===== config.mk =====
export PLATFORM = asap7
export DESIGN_NAME = alu_op_sequencer_flat
export DESIGN_NICKNAME = d
export VERILOG_FILES = /design/src/rtl/alu_op_sequencer_if.sv /design/src/rtl/alu_op_sequencer.sv /design/src/flat_wrapper.sv
export SDC_FILE = /design/constraint.sdc
export NUM_CORES = 1
export LEC_CHECK = 0
export BUFFER_PORTS_ARGS = -buffer_cell BUFx2_ASAP7_75t_R
export CELL_PAD_IN_SITES_DETAIL_PLACEMENT = 2
export CELL_PAD_IN_SITES_GLOBAL_PLACEMENT = 2
export CORE_ASPECT_RATIO = 1.75
export CORE_MARGIN = 1.5
export CORE_UTILIZATION = 35
export CORNER = TC
export CTS_CLUSTER_SIZE = 14
export DETAILED_ROUTE_END_ITERATION = 16
export PLACE_DENSITY = 0.83
export SYNTH_ARGS = -nofsm -noshare
export SYNTH_HDL_FRONTEND = slang
export SYNTH_SLANG_ARGS = --single-unit

===== constraint.sdc =====
# times in ps, capacitances in fF
create_clock -name clk -period 410 [get_ports clk]
set_input_delay 0 -clock clk [delete_from_list [all_inputs] [get_ports clk]]
set_output_delay 0 -clock clk [all_outputs]
set_load 1 [all_outputs]

===== src/rtl/alu_op_sequencer_if.sv =====
// ALUOp issue interface: request/completion handshake with the main control
// FSM, the code driven to the ALU control decoder, and the ALU flags returned.
interface alu_op_sequencer_if #(
  parameter int OPW = 4
);
  logic           req_valid;
  logic [OPW-1:0] req_op;
  logic           alu_zero;
  logic           alu_lt;
  logic           alu_gt;
  logic [OPW-1:0] alu_op;
  logic           ready;
  logic           done;
  logic           is_branch;
  logic           branch_taken;

  // Control side: main FSM issues requests, ALU supplies flags.
  modport master (
    output req_valid, req_op, alu_zero, alu_lt, alu_gt,
    input  alu_op, ready, done, is_branch, branch_taken
  );

  // Sequencer side.
  modport slave (
    input  req_valid, req_op, alu_zero, alu_lt, alu_gt,
    output alu_op, ready, done, is_branch, branch_taken
  );
endinterface


===== src/rtl/alu_op_sequencer.sv =====
// ALUOp sequencer: accepts one operation from the main FSM, drives the ALU
// control code for the cycles the operation needs (two-step shifts split in
// two sub-codes), resolves branch compares after the flags settle, and
// returns a single done pulse. All outputs are registered.
module alu_op_sequencer #(
  parameter int OPW = 4
) (
  input  logic                clk,
  input  logic                reset,
  alu_op_sequencer_if.slave   sif
);

  typedef enum logic [2:0] {
    ST_IDLE   = 3'd0,
    ST_ISSUE1 = 3'd1,
    ST_ISSUE2 = 3'd2,
    ST_SETTLE = 3'd3,
    ST_DONE   = 3'd4
  } state_t;

  localparam logic [OPW-1:0] OP_NO_OP     = 4'b0000;
  localparam logic [OPW-1:0] OP_SHIFT_L1  = 4'b0101;
  localparam logic [OPW-1:0] OP_SHIFT_L2  = 4'b0110;
  localparam logic [OPW-1:0] OP_SHIFT_RA1 = 4'b1000;
  localparam logic [OPW-1:0] OP_SHIFT_RA2 = 4'b1001;
  localparam logic [OPW-1:0] OP_BEQ       = 4'b1011;
  localparam logic [OPW-1:0] OP_BNE       = 4'b1100;
  localparam logic [OPW-1:0] OP_BLE       = 4'b1101;
  localparam logic [OPW-1:0] OP_BGT       = 4'b1110;

  state_t         r_state;
  logic [OPW-1:0] r_op;
  logic [OPW-1:0] r_alu_op;
  logic           r_ready;
  logic           r_done;
  logic           r_is_branch;
  logic           r_branch_taken;

  // First code issued: two-step shifts start with their first sub-code.
  function automatic logic [OPW-1:0] first_code(input logic [OPW-1:0] op);
    case (op)
      OP_SHIFT_L2:  first_code = OP_SHIFT_L1;
      OP_SHIFT_RA2: first_code = OP_SHIFT_RA1;
      default:      first_code = op;
    endcase
  endfunction

  function automatic logic is_two_step(input logic [OPW-1:0] op);
    is_two_step = (op == OP_SHIFT_L2) || (op == OP_SHIFT_RA2);
  endfunction

  function automatic logic is_branch_op(input logic [OPW-1:0] op);
    is_branch_op = (op >= OP_BEQ) && (op <= OP_BGT);
  endfunction

  // Branch condition from settled flags; non-branch codes never take.
  function automatic logic branch_eval(input logic [OPW-1:0] op,
                                       input logic zero,
                                       input logic lt,
                                       input logic gt);
    case (op)
      OP_BEQ:  branch_eval = zero;
      OP_BNE:  branch_eval = ~zero;
      OP_BLE:  branch_eval = lt | zero;
      OP_BGT:  branch_eval = gt;
      default: branch_eval = 1'b0;
    endcase
  endfunction

  // Sequencer FSM with registered outputs; reset aborts any operation.
  always_ff @(posedge clk or negedge reset) begin
    if (!reset) begin
      r_state        <= ST_IDLE;
      r_op           <= OP_NO_OP;
      r_alu_op       <= OP_NO_OP;
      r_ready        <= 1'b1;
      r_done         <= 1'b0;
      r_is_branch    <= 1'b0;
      r_branch_taken <= 1'b0;
    end else begin
      case (r_state)
        ST_IDLE: begin
          r_done         <= 1'b0;
          r_is_branch    <= 1'b0;
          r_branch_taken <= 1'b0;
          if (sif.req_valid) begin
            r_op     <= sif.req_op;
            r_alu_op <= first_code(sif.req_op);
            r_ready  <= 1'b0;
            r_state  <= ST_ISSUE1;
          end else begin
            r_alu_op <= OP_NO_OP;
            r_ready  <= 1'b1;
            r_state  <= ST_IDLE;
          end
        end
        ST_ISSUE1: begin
          if (is_two_step(r_op)) begin
            r_alu_op <= r_op;
            r_state  <= ST_ISSUE2;
          end else begin
            r_alu_op <= r_alu_op;
            r_state  <= ST_SETTLE;
          end
        end
        ST_ISSUE2: begin
          r_alu_op <= r_alu_op;
          r_state  <= ST_SETTLE;
        end
        ST_SETTLE: begin
          // Decoder output has been stable for this cycle; flags are valid.
          r_alu_op       <= OP_NO_OP;
          r_done         <= 1'b1;
          r_is_branch    <= is_branch_op(r_op);
          r_branch_taken <= branch_eval(r_op, sif.alu_zero, sif.alu_lt, sif.alu_gt);
          r_state        <= ST_DONE;
        end
        ST_DONE: begin
          r_alu_op       <= OP_NO_OP;
          r_done         <= 1'b0;
          r_is_branch    <= 1'b0;
          r_branch_taken <= 1'b0;
          r_ready        <= 1'b1;
          r_state        <= ST_IDLE;
        end
        default: begin
          r_alu_op       <= OP_NO_OP;
          r_done         <= 1'b0;
          r_is_branch    <= 1'b0;
          r_branch_taken <= 1'b0;
          r_ready        <= 1'b1;
          r_state        <= ST_IDLE;
        end
      endcase
    end
  end

  assign sif.alu_op       = r_alu_op;
  assign sif.ready        = r_ready;
  assign sif.done         = r_done;
  assign sif.is_branch    = r_is_branch;
  assign sif.branch_taken = r_branch_taken;

endmodule


===== src/flat_wrapper.sv =====
// flat-port wrapper written by rule: the top's interface ports become plain ports
module alu_op_sequencer_flat 
#(
  parameter int OPW = 4
)
  (clk, reset, sif_req_valid, sif_req_op, sif_alu_zero, sif_alu_lt, sif_alu_gt, sif_alu_op, sif_ready, sif_done, sif_is_branch, sif_branch_taken);
  alu_op_sequencer_if #(.OPW(OPW)) sif_i ();
  input  logic clk;
  input  logic reset;
  input wire logic [$bits(sif_i.req_valid)-1:0] sif_req_valid;
  input wire logic [$bits(sif_i.req_op)-1:0] sif_req_op;
  input wire logic [$bits(sif_i.alu_zero)-1:0] sif_alu_zero;
  input wire logic [$bits(sif_i.alu_lt)-1:0] sif_alu_lt;
  input wire logic [$bits(sif_i.alu_gt)-1:0] sif_alu_gt;
  output wire logic [$bits(sif_i.alu_op)-1:0] sif_alu_op;
  output wire logic [$bits(sif_i.ready)-1:0] sif_ready;
  output wire logic [$bits(sif_i.done)-1:0] sif_done;
  output wire logic [$bits(sif_i.is_branch)-1:0] sif_is_branch;
  output wire logic [$bits(sif_i.branch_taken)-1:0] sif_branch_taken;
  assign sif_i.req_valid = sif_req_valid;
  assign sif_i.req_op = sif_req_op;
  assign sif_i.alu_zero = sif_alu_zero;
  assign sif_i.alu_lt = sif_alu_lt;
  assign sif_i.alu_gt = sif_alu_gt;
  assign sif_alu_op = sif_i.alu_op;
  assign sif_ready = sif_i.ready;
  assign sif_done = sif_i.done;
  assign sif_is_branch = sif_i.is_branch;
  assign sif_branch_taken = sif_i.branch_taken;
  alu_op_sequencer #(.OPW(OPW)) u_core (.clk(clk), .reset(reset), .sif(sif_i));
endmodule

Word-level counts from Yosys, hierarchy flattened --
Cells that the tools add are included.
Operators by class: order comparisons 2, eq/ne operators 12, mux-type cells 13, bitwise operators 3, reductions and logical operators 7
Operators with widths (count):
- equality test 4 bit, second input constant | 6
- one-hot mux 3 bit (4 select lines) | 1
- one-hot mux 4 bit (3 select lines) | 1
- equality test 4 x 3 -> 1 bit, second input constant | 2
- 2-to-1 mux 4 bit | 2
- one-hot mux 1 bit (2 select lines) | 4
- one-hot mux 4 bit (2 select lines) | 1
- equality test 3 x 2 -> 1 bit, second input constant | 2
- greater-or-equal comparator 4 bit, second input constant | 1
- <= comparator 4 bit, second input constant | 1
- one-hot mux 1 bit (4 select lines) | 1
- AND reduction 2 bit | 2
- equality test 3 x 1 -> 1 bit, second input constant | 1
- logical NOT 3 bit | 1
- 2-to-1 mux 1 bit | 3
- OR reduction 3 bit | 1
- != test 2 x 1 -> 1 bit, second input constant | 1
- inverter 1 bit | 2
- OR reduction 2 bit | 1
- logical AND 1 bit | 1
- logical OR 1 bit | 1
- OR 1 bit | 1
Word-level totals: register bits after elaboration 15, bits of input ports 10, output and inout port bits 8, logic and storage cells 44

Longest topological paths before layout --
Gate-level depths: netlist of run 1.
word-level depth 4, depth in mapped cells 6, depth with buffers taken out 5

Least setup slack after synthesis of run 1 --
No wires, ideal clock.
path type register to register, from reg u_core.r_op[1], to reg u_core.r_alu_op[0], in the netlist u_core.sif.alu_op[0], library setup time 18.8 ps, arrival time 212.1 ps, required time 391.2 ps, setup slack 179.1 ps, cell stages (with the launch flop) 7, buffers on the path 1, clock period less this slack 230.9 ps, path through DFFASRHQNx1 > INVx1 > OR4x1 > AO32x1 > BUFx6f > NAND2x1 > OA21x2
On the way: cells in the longest elaborated chain, start to end 4, elaborated cells between the ends (all ways) 5, classes of those cells 3 x eq/ne; 2 x reduce/logical
Ends and longest elaborated chain:
- start: declaration | line alu_op_sequencer.sv:32 | logic [OPW-1:0] r_op;
- start signal: assignment | line alu_op_sequencer.sv:87 | r_op <= sif.req_op;
- equality test 4 x 3 -> 1 bit / equality test 4 bit (equally long branches) | line alu_op_sequencer.sv:49 | is_two_step = (op == OP_SHIFT_L2) || (op == OP_SHIFT_RA2);
- logical OR 1 bit (*) | line alu_op_sequencer.sv:49
- != test 2 x 1 -> 1 bit (no source line) (*)
- AND reduction 2 bit (no source line) (*)
- end signal: assignment | line alu_op_sequencer.sv:88 | r_alu_op <= first_code(sif.req_op);
- end signal: assignment | line alu_op_sequencer.sv:99 | r_alu_op <= r_op;
- end signal: assignment | line alu_op_sequencer.sv:102 | r_alu_op <= r_alu_op;
- end: declaration | line alu_op_sequencer.sv:33 | logic [OPW-1:0] r_alu_op;
Every way passes the cells marked *; elsewhere a longest branch is shown, timed or not. A chain may end at the register's enable or synchronous reset.

Final worst setup path of run 1 --
from reg u_core.r_state[0], to reg u_core.r_alu_op[0], in the netlist u_core.sif.alu_op[0]
On the way: cells in the longest elaborated chain, start to end 3, elaborated cells between the ends (all ways) 7, classes of those cells 3 x eq/ne; 1 x mux; 1 x bitwise; 2 x reduce/logical
Ends and longest elaborated chain:
- start: declaration | line alu_op_sequencer.sv:31 | state_t r_state;
- start signal: assignment | line alu_op_sequencer.sv:73 | r_state <= ST_IDLE;
- start signal: assignment | line alu_op_sequencer.sv:90 | r_state <= ST_ISSUE1;
- start signal: assignment | line alu_op_sequencer.sv:94 | r_state <= ST_IDLE;
- equality test 3 x 1 -> 1 bit / equality test 3 x 2 -> 1 bit (equally long branches) | line alu_op_sequencer.sv:81 | case (r_state)
- != test 2 x 1 -> 1 bit (no source line) / inverter 1 bit (equally long branches)
- AND reduction 2 bit (no source line)
Several ways; a longest one is shown, not always the timed one.

==> results.json, run 1 <==
{
  "outcome": "completed",
  "grt_max_degree": 16,
  "synth_cell_type_count": 22,
  "drt_iter0_drc": 10,
  "cts_tree": "done",
  "holdBufCountCts": 12,
  "crit_family": "compound AO/OA/AOI/OAI gates",
  "wirelength_um": 269,
  "synthesis.area_sq_um": 11.5,
  "pwr-share-comb": 0.506,
  "drtAntennaViolNets": 0,
  "wl_m2_um": 86,
  "grt_setup_unrepaired": "false",
  "cp-end-kind": "register",
  "cts_buffers": 3,
  "yosysSeqAreaShare": 0.496,
  "drv_slew": 0,
  "swShare": 0.392,
  "ys_warn_count": 1,
  "timing.setup.tns_ps": 0,
  "arrival_ps": 288,
  "grt_pass1_wl_um": 425,
  "drc": 0,
  "grt.overflow.total": 0,
  "syn_avg_cell_area_sq_um": 0.138,
  "syn_inst": 83,
  "nets": 139,
  "switchingPower_uw": 91.4,
  "slowest_stage": "DFFASRHQNx1",
  "portBuffers": 17,
  "clk_pin_slew_ps": 26,
  "drive_gt1_frac": 0.359,
  "slew_headroom": 0.677,
  "root_buffer": "BUFx2",
  "setup_ws_ps": 149,
  "fmax_ghz": 3.83,
  "fill_cells": 244,
  "chipWidth_um": 7.33,
  "critPathBufInv": 1,
  "antenna_cells": 0,
  "vias": 880,
  "hold_viol": 0,
  "p_total_uw": 233,
  "wl_per_cell_um": 1.48,
  "ctsResizeCount": 0,
  "post-place-ws_ps": 152,
  "seqPwrFrac": 0.394,
  "area_growth_pct": 38.2,
  "via_per_inst": 4.84,
  "grt_usage": 0.0444,
  "first_global_vias": 952,
  "path_cells": "INVx1, AND3x1, AO32x1, OA21x2",
  "pin_count": 18,
  "internal-power_uw": 142,
  "wl_m4_um": 15,
  "path_max_fanout": 9,
  "insertion_delay_ps": 43,
  "cp-start-kind": "register",
  "clock-sinks": 15,
  "drtPass1Iterations": 4,
  "fp.dieH_um": 10.6,
  "ys_ff_latch": 15,
  "clock_path_buffers": 2,
  "layout.cells.non_filler": 182,
  "num_rows": 27,
  "hold_path_class": "primary input to async pin",
  "slowest_delay_ps": 78,
  "crit_type": "register to register",
  "crit_required_ps": 437,
  "worstMarginPinSlew_ps": 103,
  "setup_viol": 0,
  "postCtsSetupBuffers": 0,
  "power_density_mw_per_mm2": 14700,
  "reg2reg_slack_ps": 149,
  "core_sq_um": 31.1,
  "irDropWorstVdd_mv": 2.72,
  "maxCapViolCount": 0,
  "htree_levels": 1,
  "p_clk_frac": 0.101,
  "gp_congestion": 0.501,
  "initial_core_util": 0.369,
  "route.m3.wl_um": 154,
  "fin_crit_sh": 0.636,
  "skew_ps": 2.83,
  "p_leak_uw": 0.00915,
  "hpwlAfterDp_um": 209,
  "die_area_sq_um": 77.4,
  "placed_cells": 166,
  "period_minus_slack_ps": 261
}
[worst min-delay path: cells and delay by family]
kind | cells | cell delay, ps
buffers and inverters | 4 | 83
[logic make-up (layout without fill, tap and decap cells)]
logic type | Yosys count | after routing | synth area share
buf+inv | 20 | 51 | 0.0878
xor+xnor | 1 | 1 | 0.0140
simple gates | 21 | 21 | 0.164
other cells | 1 | 15 | 0.00382
fa+ha+maj | 1 | 1 | 0.0115
flops | 15 | 15 | 0.496
compound gates | 24 | 24 | 0.223
[Yosys cell counts]
master       instances  share of area
OR3x1                1         0.0076
OA21x2               6          0.053
XNOR2x2              1          0.014
OAI21x1              1          0.010
MAJx2                1          0.011
AND4x1               1         0.0089
DFFASRHQNx1         15           0.50
AO21x1               7          0.053
BUFx6f               1          0.013
NAND2x1              4          0.031
AO32x1               5          0.051
BUFx2                1         0.0064
OA211x2              1          0.010
TIEHIx1              1         0.0038
AND3x1               4          0.031
AND2x2               2          0.015
AOI21x1              1          0.010
INVx1               18          0.069
OR4x1                2          0.018
OR2x2                2          0.015
AO22x1               3          0.034
NOR2x1               5          0.038
[state kept, by name, indices dropped and copies added (netlist names)]
register                 flops
u_core.sif.ready             1
u_core.sif.alu_op            4
u_core.sif.branch_taken      1
u_core.r_state               3
u_core.r_op                  4
u_core.sif.is_branch         1
u_core.sif.done              1
[layout make-up]
class                      instances  area (sq um)  area share
tap                               54          1.57      0.0994
tie                               15         0.656      0.0414
inverter                          18         0.787      0.0497
sequential                        15          5.69       0.359
multi-input combinational         47          4.72       0.298
clock buffer                       4         0.292      0.0184
timing repair buffer              29          2.11       0.134
[through the flow]
step / cell area, sq um / hold WS, ps / utilization
floorplan: 12.1 / -26.7 / -
global placement: 14.7 / 9.92 / 0.472
detailed placement: 14.7 / 10.3 / 0.472
CTS: 15.8 / 4.21 / 0.509
global route: 15.8 / 3.98 / 0.509
finish: 15.8 / 3.99 / 0.509
[path summary, 6_finish.rpt]
kind                                    startpoint                       to  cells past startpoint
setup / recovery                 u_core.r_state[0]     u_core.sif.alu_op[0]                      4
hold / removal                               reset  u_core.sif.branch_taken                      4
setup reg to reg                 u_core.r_state[0]     u_core.sif.alu_op[0]                      4
hold reg to reg            u_core.sif.branch_taken  u_core.sif.branch_taken                      2
max in group asynchronous                    reset         u_core.sif.ready                      4
min in group clk                     sif_req_valid         u_core.sif.ready                      4
[cell usage in the layout, fill, tap and decap left out]
master        n
OR3x1         1
BUFx2        33
NAND2x1       4
AND3x1        4
DFFASRHQNx1  15
AO21x1        7
OA211x2       1
AND2x2        2
MAJx2         1
AOI21x1       1
AND4x1        1
NOR2x1        5
AO22x1        3
OAI21x1       1
XNOR2x2       1
OR2x2         2
AO32x1        5
TIEHIx1      15
OR4x1         2
INVx1        18
OA21x2        6
[routing by layer]
| layer | track usage | share of wire | vias to the layer above |
|---|---|---|---|
| M5 | 0.0218 | 0.048 | 0 |
| M4 | 0.0112 | 0.056 | 15 |
| M2 | 0.0752 | 0.32 | 470 |
| M6 | 0 | 0 | 0 |
| M1 | - | - | 352 |
| M3 | 0.104 | 0.57 | 43 |
| M7 | 0 | 0 | - |
[power by group through the flow]
stage	Combinational, uW	Clock [uW]	Sequential, uW
after floorplan	102	0	89.2
after global placement	114	0	92.3
after detailed placement	117	0	93.2
after CTS	119	24.1	91.9
after global routing	124	25.1	93.4
final	118	23.5	91.7
(Power assumes the default switching activity.)
==> run 2: changes to the inputs <==
clock period = 250 ps   (was 410 ps; I/O delays follow)
==> run 2 against run 1 <==
Against the previous run:
- first-iteration DRC count down 60%
- register-to-register slack got worse by 130 ps
- clock power rose by 60%
- sequential power up 50%
- die area unchanged
- critical path depth grew 1
- worst hold slack better by 0.43 ps
- sequential share of layout area fell by 1.7 points
- critical path type unchanged
- critical endpoint is now u_core.sif.alu_op[2]
- largest power group unchanged
- highest routed layer unchanged
==> results.json, run 2 (synthesis gave the netlist of run 1 again) <==
{
  "portBuffers": 17,
  "cp-start-kind": "register",
  "p_leak_uw": 0.0103,
  "fmax_ghz": 4.25,
  "drive_gt1_frac": 0.409,
  "cp-end-kind": "register",
  "die_area_sq_um": 77.4,
  "drtPass1Iterations": 4,
  "fin_crit_sh": 0.942,
  "path_max_fanout": 9,
  "placed_cells": 175,
  "arrival_ps": 262,
  "clock_path_buffers": 2,
  "wirelength_um": 286,
  "grt_usage": 0.0474,
  "timing.rr.end": "u_core.sif.alu_op[2]",
  "via_per_inst": 5.09,
  "clk_pin_slew_ps": 26,
  "grt_setup_unrepaired": "false",
  "htree_levels": 1,
  "period_minus_slack_ps": 236,
  "drc": 0,
  "final_util": 0.535,
  "antenna_cells": 0,
  "chipWidth_um": 7.33,
  "rr_startpoint": "u_core.r_op[2]",
  "skew_ps": 2.81,
  "drtAntennaViolNets": 0,
  "gp_congestion": 0.498,
  "postCtsSetupBuffers": 0,
  "insertion_delay_ps": 42,
  "post-place-ws_ps": 11.1,
  "clock-sinks": 15,
  "drt_iter0_drc": 4,
  "fp.dieH_um": 10.6,
  "placed_cell_area_sq_um": 15.5,
  "wl_per_cell_um": 1.50,
  "area_growth_pct": 45.2,
  "crit_end": "u_core.sif.alu_op[2]",
  "outcome": "completed",
  "post-route-cell-area_sq_um": 16.6,
  "maxCapViolCount": 0,
  "crit_type": "register to register",
  "setup_ws_ps": 14.4,
  "crit_start": "u_core.r_op[2]",
  "power_density_mw_per_mm2": 24900,
  "first_global_vias": 1066,
  "reg2reg_slack_ps": 14,
  "grt.overflow.total": 0,
  "layout_commonest_cell": "BUFx2",
  "grt_pass1_wl_um": 458,
  "cts_buffers": 3,
  "grt_max_degree": 16,
  "initial_core_util": 0.369,
  "reg2reg_depth": 5,
  "irDropWorstVdd_mv": 5.28,
  "hpwlAfterDp_um": 232,
  "crit_required_ps": 276,
  "num_rows": 27,
  "core_sq_um": 31.1,
  "setup_viol": 0,
  "hold_viol": 0,
  "drv_slew": 0,
  "timing.setup.tns_ps": 0,
  "layout.cells.non_filler": 191,
  "nets": 148,
  "cts_tree": "done",
  "vias": 973,
  "root_buffer": "BUFx2",
  "worstMarginPinSlew_ps": 66.9,
  "hold_path_class": "primary input to async pin",
  "layout_common_cells": "33 x BUFx2, 18 x INVx1, 15 x DFFASRHQNx1, 15 x TIEHIx1, 9 x BUFx3",
  "slew_headroom": 0.791,
  "pin_count": 18
}
[run 2: worst max-delay path: stages, from the launching register on]
cell and delay [ps]:
DFFASRHQNx1 68, INVx1 20, OR4x1 40, AO32x2 49, NAND2x1 17, OA21x2 23
[run 2: worst min path at each step]
stage,slack (ps),from,endpoint,cells past startpoint
after global routing,4,sif_req_valid,u_core.sif.ready,4
after CTS,5,sif_req_valid,u_core.sif.ready,4
final,4,reset,u_core.sif.done,4
after detailed placement,10,reset,u_core.sif.branch_taken,1
after floorplan,-27,reset,u_core.sif.ready,0
after global placement,9,reset,u_core.sif.done,1
[run 2: cell type report]
cell class,instances,area [sq um]
Clock buffer,4,0.292
Fill cell,239,14.5
Inverter,18,0.787
Multi-Input combinational cell,47,4.74
Sequential cell,15,5.69
Tap cell,54,1.57
Tie cell,15,0.656
Timing Repair Buffer,38,2.90
[run 2: metrics by stage]
stage	total power, uW	hold WS (ps)
after floorplan	314	-26.7
after CTS	417	4.94
after global placement	368	9.40
after detailed placement	376	9.81
final	414	4.42
after global routing	432	3.91
[run 2: what timing repair did]
| item | CTS | global route |
|---|---|---|
| hold buffers | 12 | 0 |
| resized for setup | 0 | 1 |
| hold endpoints to repair | 20 | 0 |
| endpoints found under the setup margin | 0 | 4 |
[run 2: routing by layer]
layer  global-route usage  vias to the layer above  routed length, um
M6                      0                        0                  0
M7                      0                        -                  0
M1                      -                      370                  -
M4                 0.0179                       13                 20
M3                  0.121                       44                174
M2                 0.0676                      546                 81
M5                 0.0175                        0                  9
[run 2: where the power goes]
part           switching [uW]  total (uW)  internal (uW)
sequential               24.0         138            114
clock                    21.4        37.7           16.3
combinational             111         239            127
total                     157         414            258
==> run 3: changes to the inputs <==
CELL_PAD_IN_SITES_DETAIL_PLACEMENT = 0   (was 2)
CELL_PAD_IN_SITES_GLOBAL_PLACEMENT = 1   (was 2)
CTS_CLUSTER_SIZE = not set   (was 14)
PLACE_DENSITY = 0.72   (was 0.83)
==> run 3 against run 2 <==
Against the previous run:
- first-iteration DRC count grew to 6.0 times the previous value
- total power is 1.4% lower
- highest routed layer unchanged
- largest cell class unchanged
- cell count stayed put
- routed wire length is 20% lower
- critical path depth stayed put
- clock power is 4% higher
- largest power group unchanged
- core utilization hardly changed
- maximum frequency is 1.2% lower
- via count is 5.4% lower
==> results.json, run 3 (synthesis gave the netlist of run 1 again) <==
{
  "maxCapViolCount": 0,
  "outcome": "completed",
  "grt_max_degree": 16,
  "drtPass1Iterations": 2,
  "timing.rr.end": "u_core.sif.alu_op[3]",
  "fp.dieH_um": 10.6,
  "grt_setup_unrepaired": "false",
  "antenna_cells": 0,
  "reg2reg_slack_ps": 11,
  "placed_cell_area_sq_um": 15.5,
  "arrival_ps": 266,
  "critPathBufInv": 1,
  "worstMarginPinSlew_ps": 75.3,
  "area_growth_pct": 45.0,
  "cts_tree": "done",
  "die_area_sq_um": 77.4,
  "layout_common_cells": "33 x BUFx2, 18 x INVx1, 15 x DFFASRHQNx1, 15 x TIEHIx1, 9 x BUFx3",
  "cp.depth": 5,
  "pwr-share-comb": 0.569,
  "drc": 0,
  "drv_slew": 0,
  "core_sq_um": 31.1,
  "p_clk_frac": 0.096,
  "htree_levels": 1,
  "wl_m2_um": 77,
  "slowest_delay_ps": 67,
  "gp_congestion": 0.499,
  "whs_ps": 2.21,
  "route.m3.wl_um": 126,
  "root_buffer": "BUFx2",
  "first_global_vias": 957,
  "vias": 920,
  "slew_headroom": 0.765,
  "wirelength_um": 228,
  "path_cells": "INVx1, OR4x1, AO32x1, NAND2x1, OA21x2",
  "pin_count": 18,
  "seq_area_sq_um": 5.69,
  "drt_iter0_drc": 24,
  "power_density_mw_per_mm2": 24600,
  "slowest_stage": "DFFASRHQNx1",
  "clock-sinks": 15,
  "crit_family": "compound AO/OA/AOI/OAI gates",
  "cp-end-kind": "register",
  "clock_path_buffers": 2,
  "switchingPower_uw": 152,
  "hold_viol": 0,
  "irDropWorstVdd_mv": 5.27,
  "post-route-cell-area_sq_um": 16.6,
  "timing.setup.tns_ps": 0,
  "grt_pass1_wl_um": 400,
  "initial_core_util": 0.369,
  "drive_gt1_frac": 0.401,
  "internal-power_uw": 256,
  "p_leak_uw": 0.0102,
  "drtAntennaViolNets": 0,
  "grt.overflow.total": 0,
  "swShare": 0.373,
  "insertion_delay_ps": 44,
  "chipWidth_um": 7.33,
  "wl_m4_um": 10,
  "cts_buffers": 3,
  "crit_required_ps": 277,
  "via_per_inst": 4.82,
  "grt_usage": 0.0403,
  "fill_cells": 188,
  "cp-start-kind": "register",
  "final_util": 0.534,
  "postCtsSetupBuffers": 0,
  "rr_startpoint": "u_core.r_op[2]",
  "crit_start": "u_core.r_op[2]",
  "portBuffers": 17,
  "period_minus_slack_ps": 239,
  "path_max_fanout": 9,
  "hpwlAfterDp_um": 182,
  "skew_ps": 3.45,
  "clk_pin_slew_ps": 28,
  "hold_path_class": "primary input to async pin",
  "layout_commonest_cell": "BUFx2",
  "nets": 148,
  "fmax_ghz": 4.19,
  "reg2reg_depth": 5,
  "wl_per_cell_um": 1.19,
  "num_rows": 27,
  "crit_type": "register to register",
  "seqPwrFrac": 0.335,
  "setup_viol": 0,
  "fin_crit_sh": 0.954,
  "crit_end": "u_core.sif.alu_op[3]",
  "multiInputGateArea_sq_um": 4.72
}
-- run 3: stage by stage --
step	total power, uW	setup WS, ps	cells
floorplan	314	19.1	97
global placement	368	19.6	175
detailed placement	370	16.8	175
CTS	412	11.9	191
global route	429	2.43	191
finish	409	11.5	191
-- run 3: power by group through the flow --
| stage | Sequential (uW) | Clock (uW) | Combinational [uW] |
|---|---|---|---|
| 2_1_floorplan | 146 | 0 | 168 |
| 4_1_cts | 137 | 40.2 | 234 |
| 3_5_place_dp | 140 | 0 | 230 |
| 6_report | 137 | 39.2 | 232 |
| 5_1_grt | 140 | 42.3 | 247 |
| 3_3_place_gp | 139 | 0 | 229 |
-- run 3: timing repair --
action,in CTS,in global routing
hold endpoints to repair,20,0
hold buffers,12,0
resized for setup,0,0
-- run 3: cell type report --
class / instances / share of cell area
clock buffer: 4 / 0.0175
inverter: 18 / 0.0474
multi-input combinational: 47 / 0.284
sequential: 15 / 0.342
tap: 54 / 0.0947
tie: 15 / 0.0395
timing repair buffer: 38 / 0.175
-- run 3: worst register-to-register path, delay by kind of cell, from the launching register on --
kind,cells,stage delay [ps]
AND/OR/NAND/NOR,2,61
AO/OA/AOI/OAI,2,77
flip-flops,1,67
buffers and inverters,1,17
-- run 3: how the worst min path moves through the flow --
| stage | from | slack, ps | depth (start not counted) | to |
|---|---|---|---|---|
| floorplan | reset | -27 | 0 | u_core.sif.ready |
| global placement | reset | 10 | 1 | u_core.sif.is_branch |
| detailed placement | reset | 11 | 1 | u_core.sif.is_branch |
| CTS | sif_req_valid | 1 | 4 | u_core.sif.ready |
| global route | sif_req_valid | 3 | 4 | u_core.sif.ready |
| finish | reset | 2 | 4 | u_core.sif.is_branch |
-- run 3: routing by layer --
layer,share of wire,global-route usage,up-vias
M6,0,0,0
M1,-,-,370
M3,0.55,0.0900,33
M5,0.061,0.0207,0
M7,0,0,-
M2,0.34,0.0706,502
M4,0.044,0.0129,15
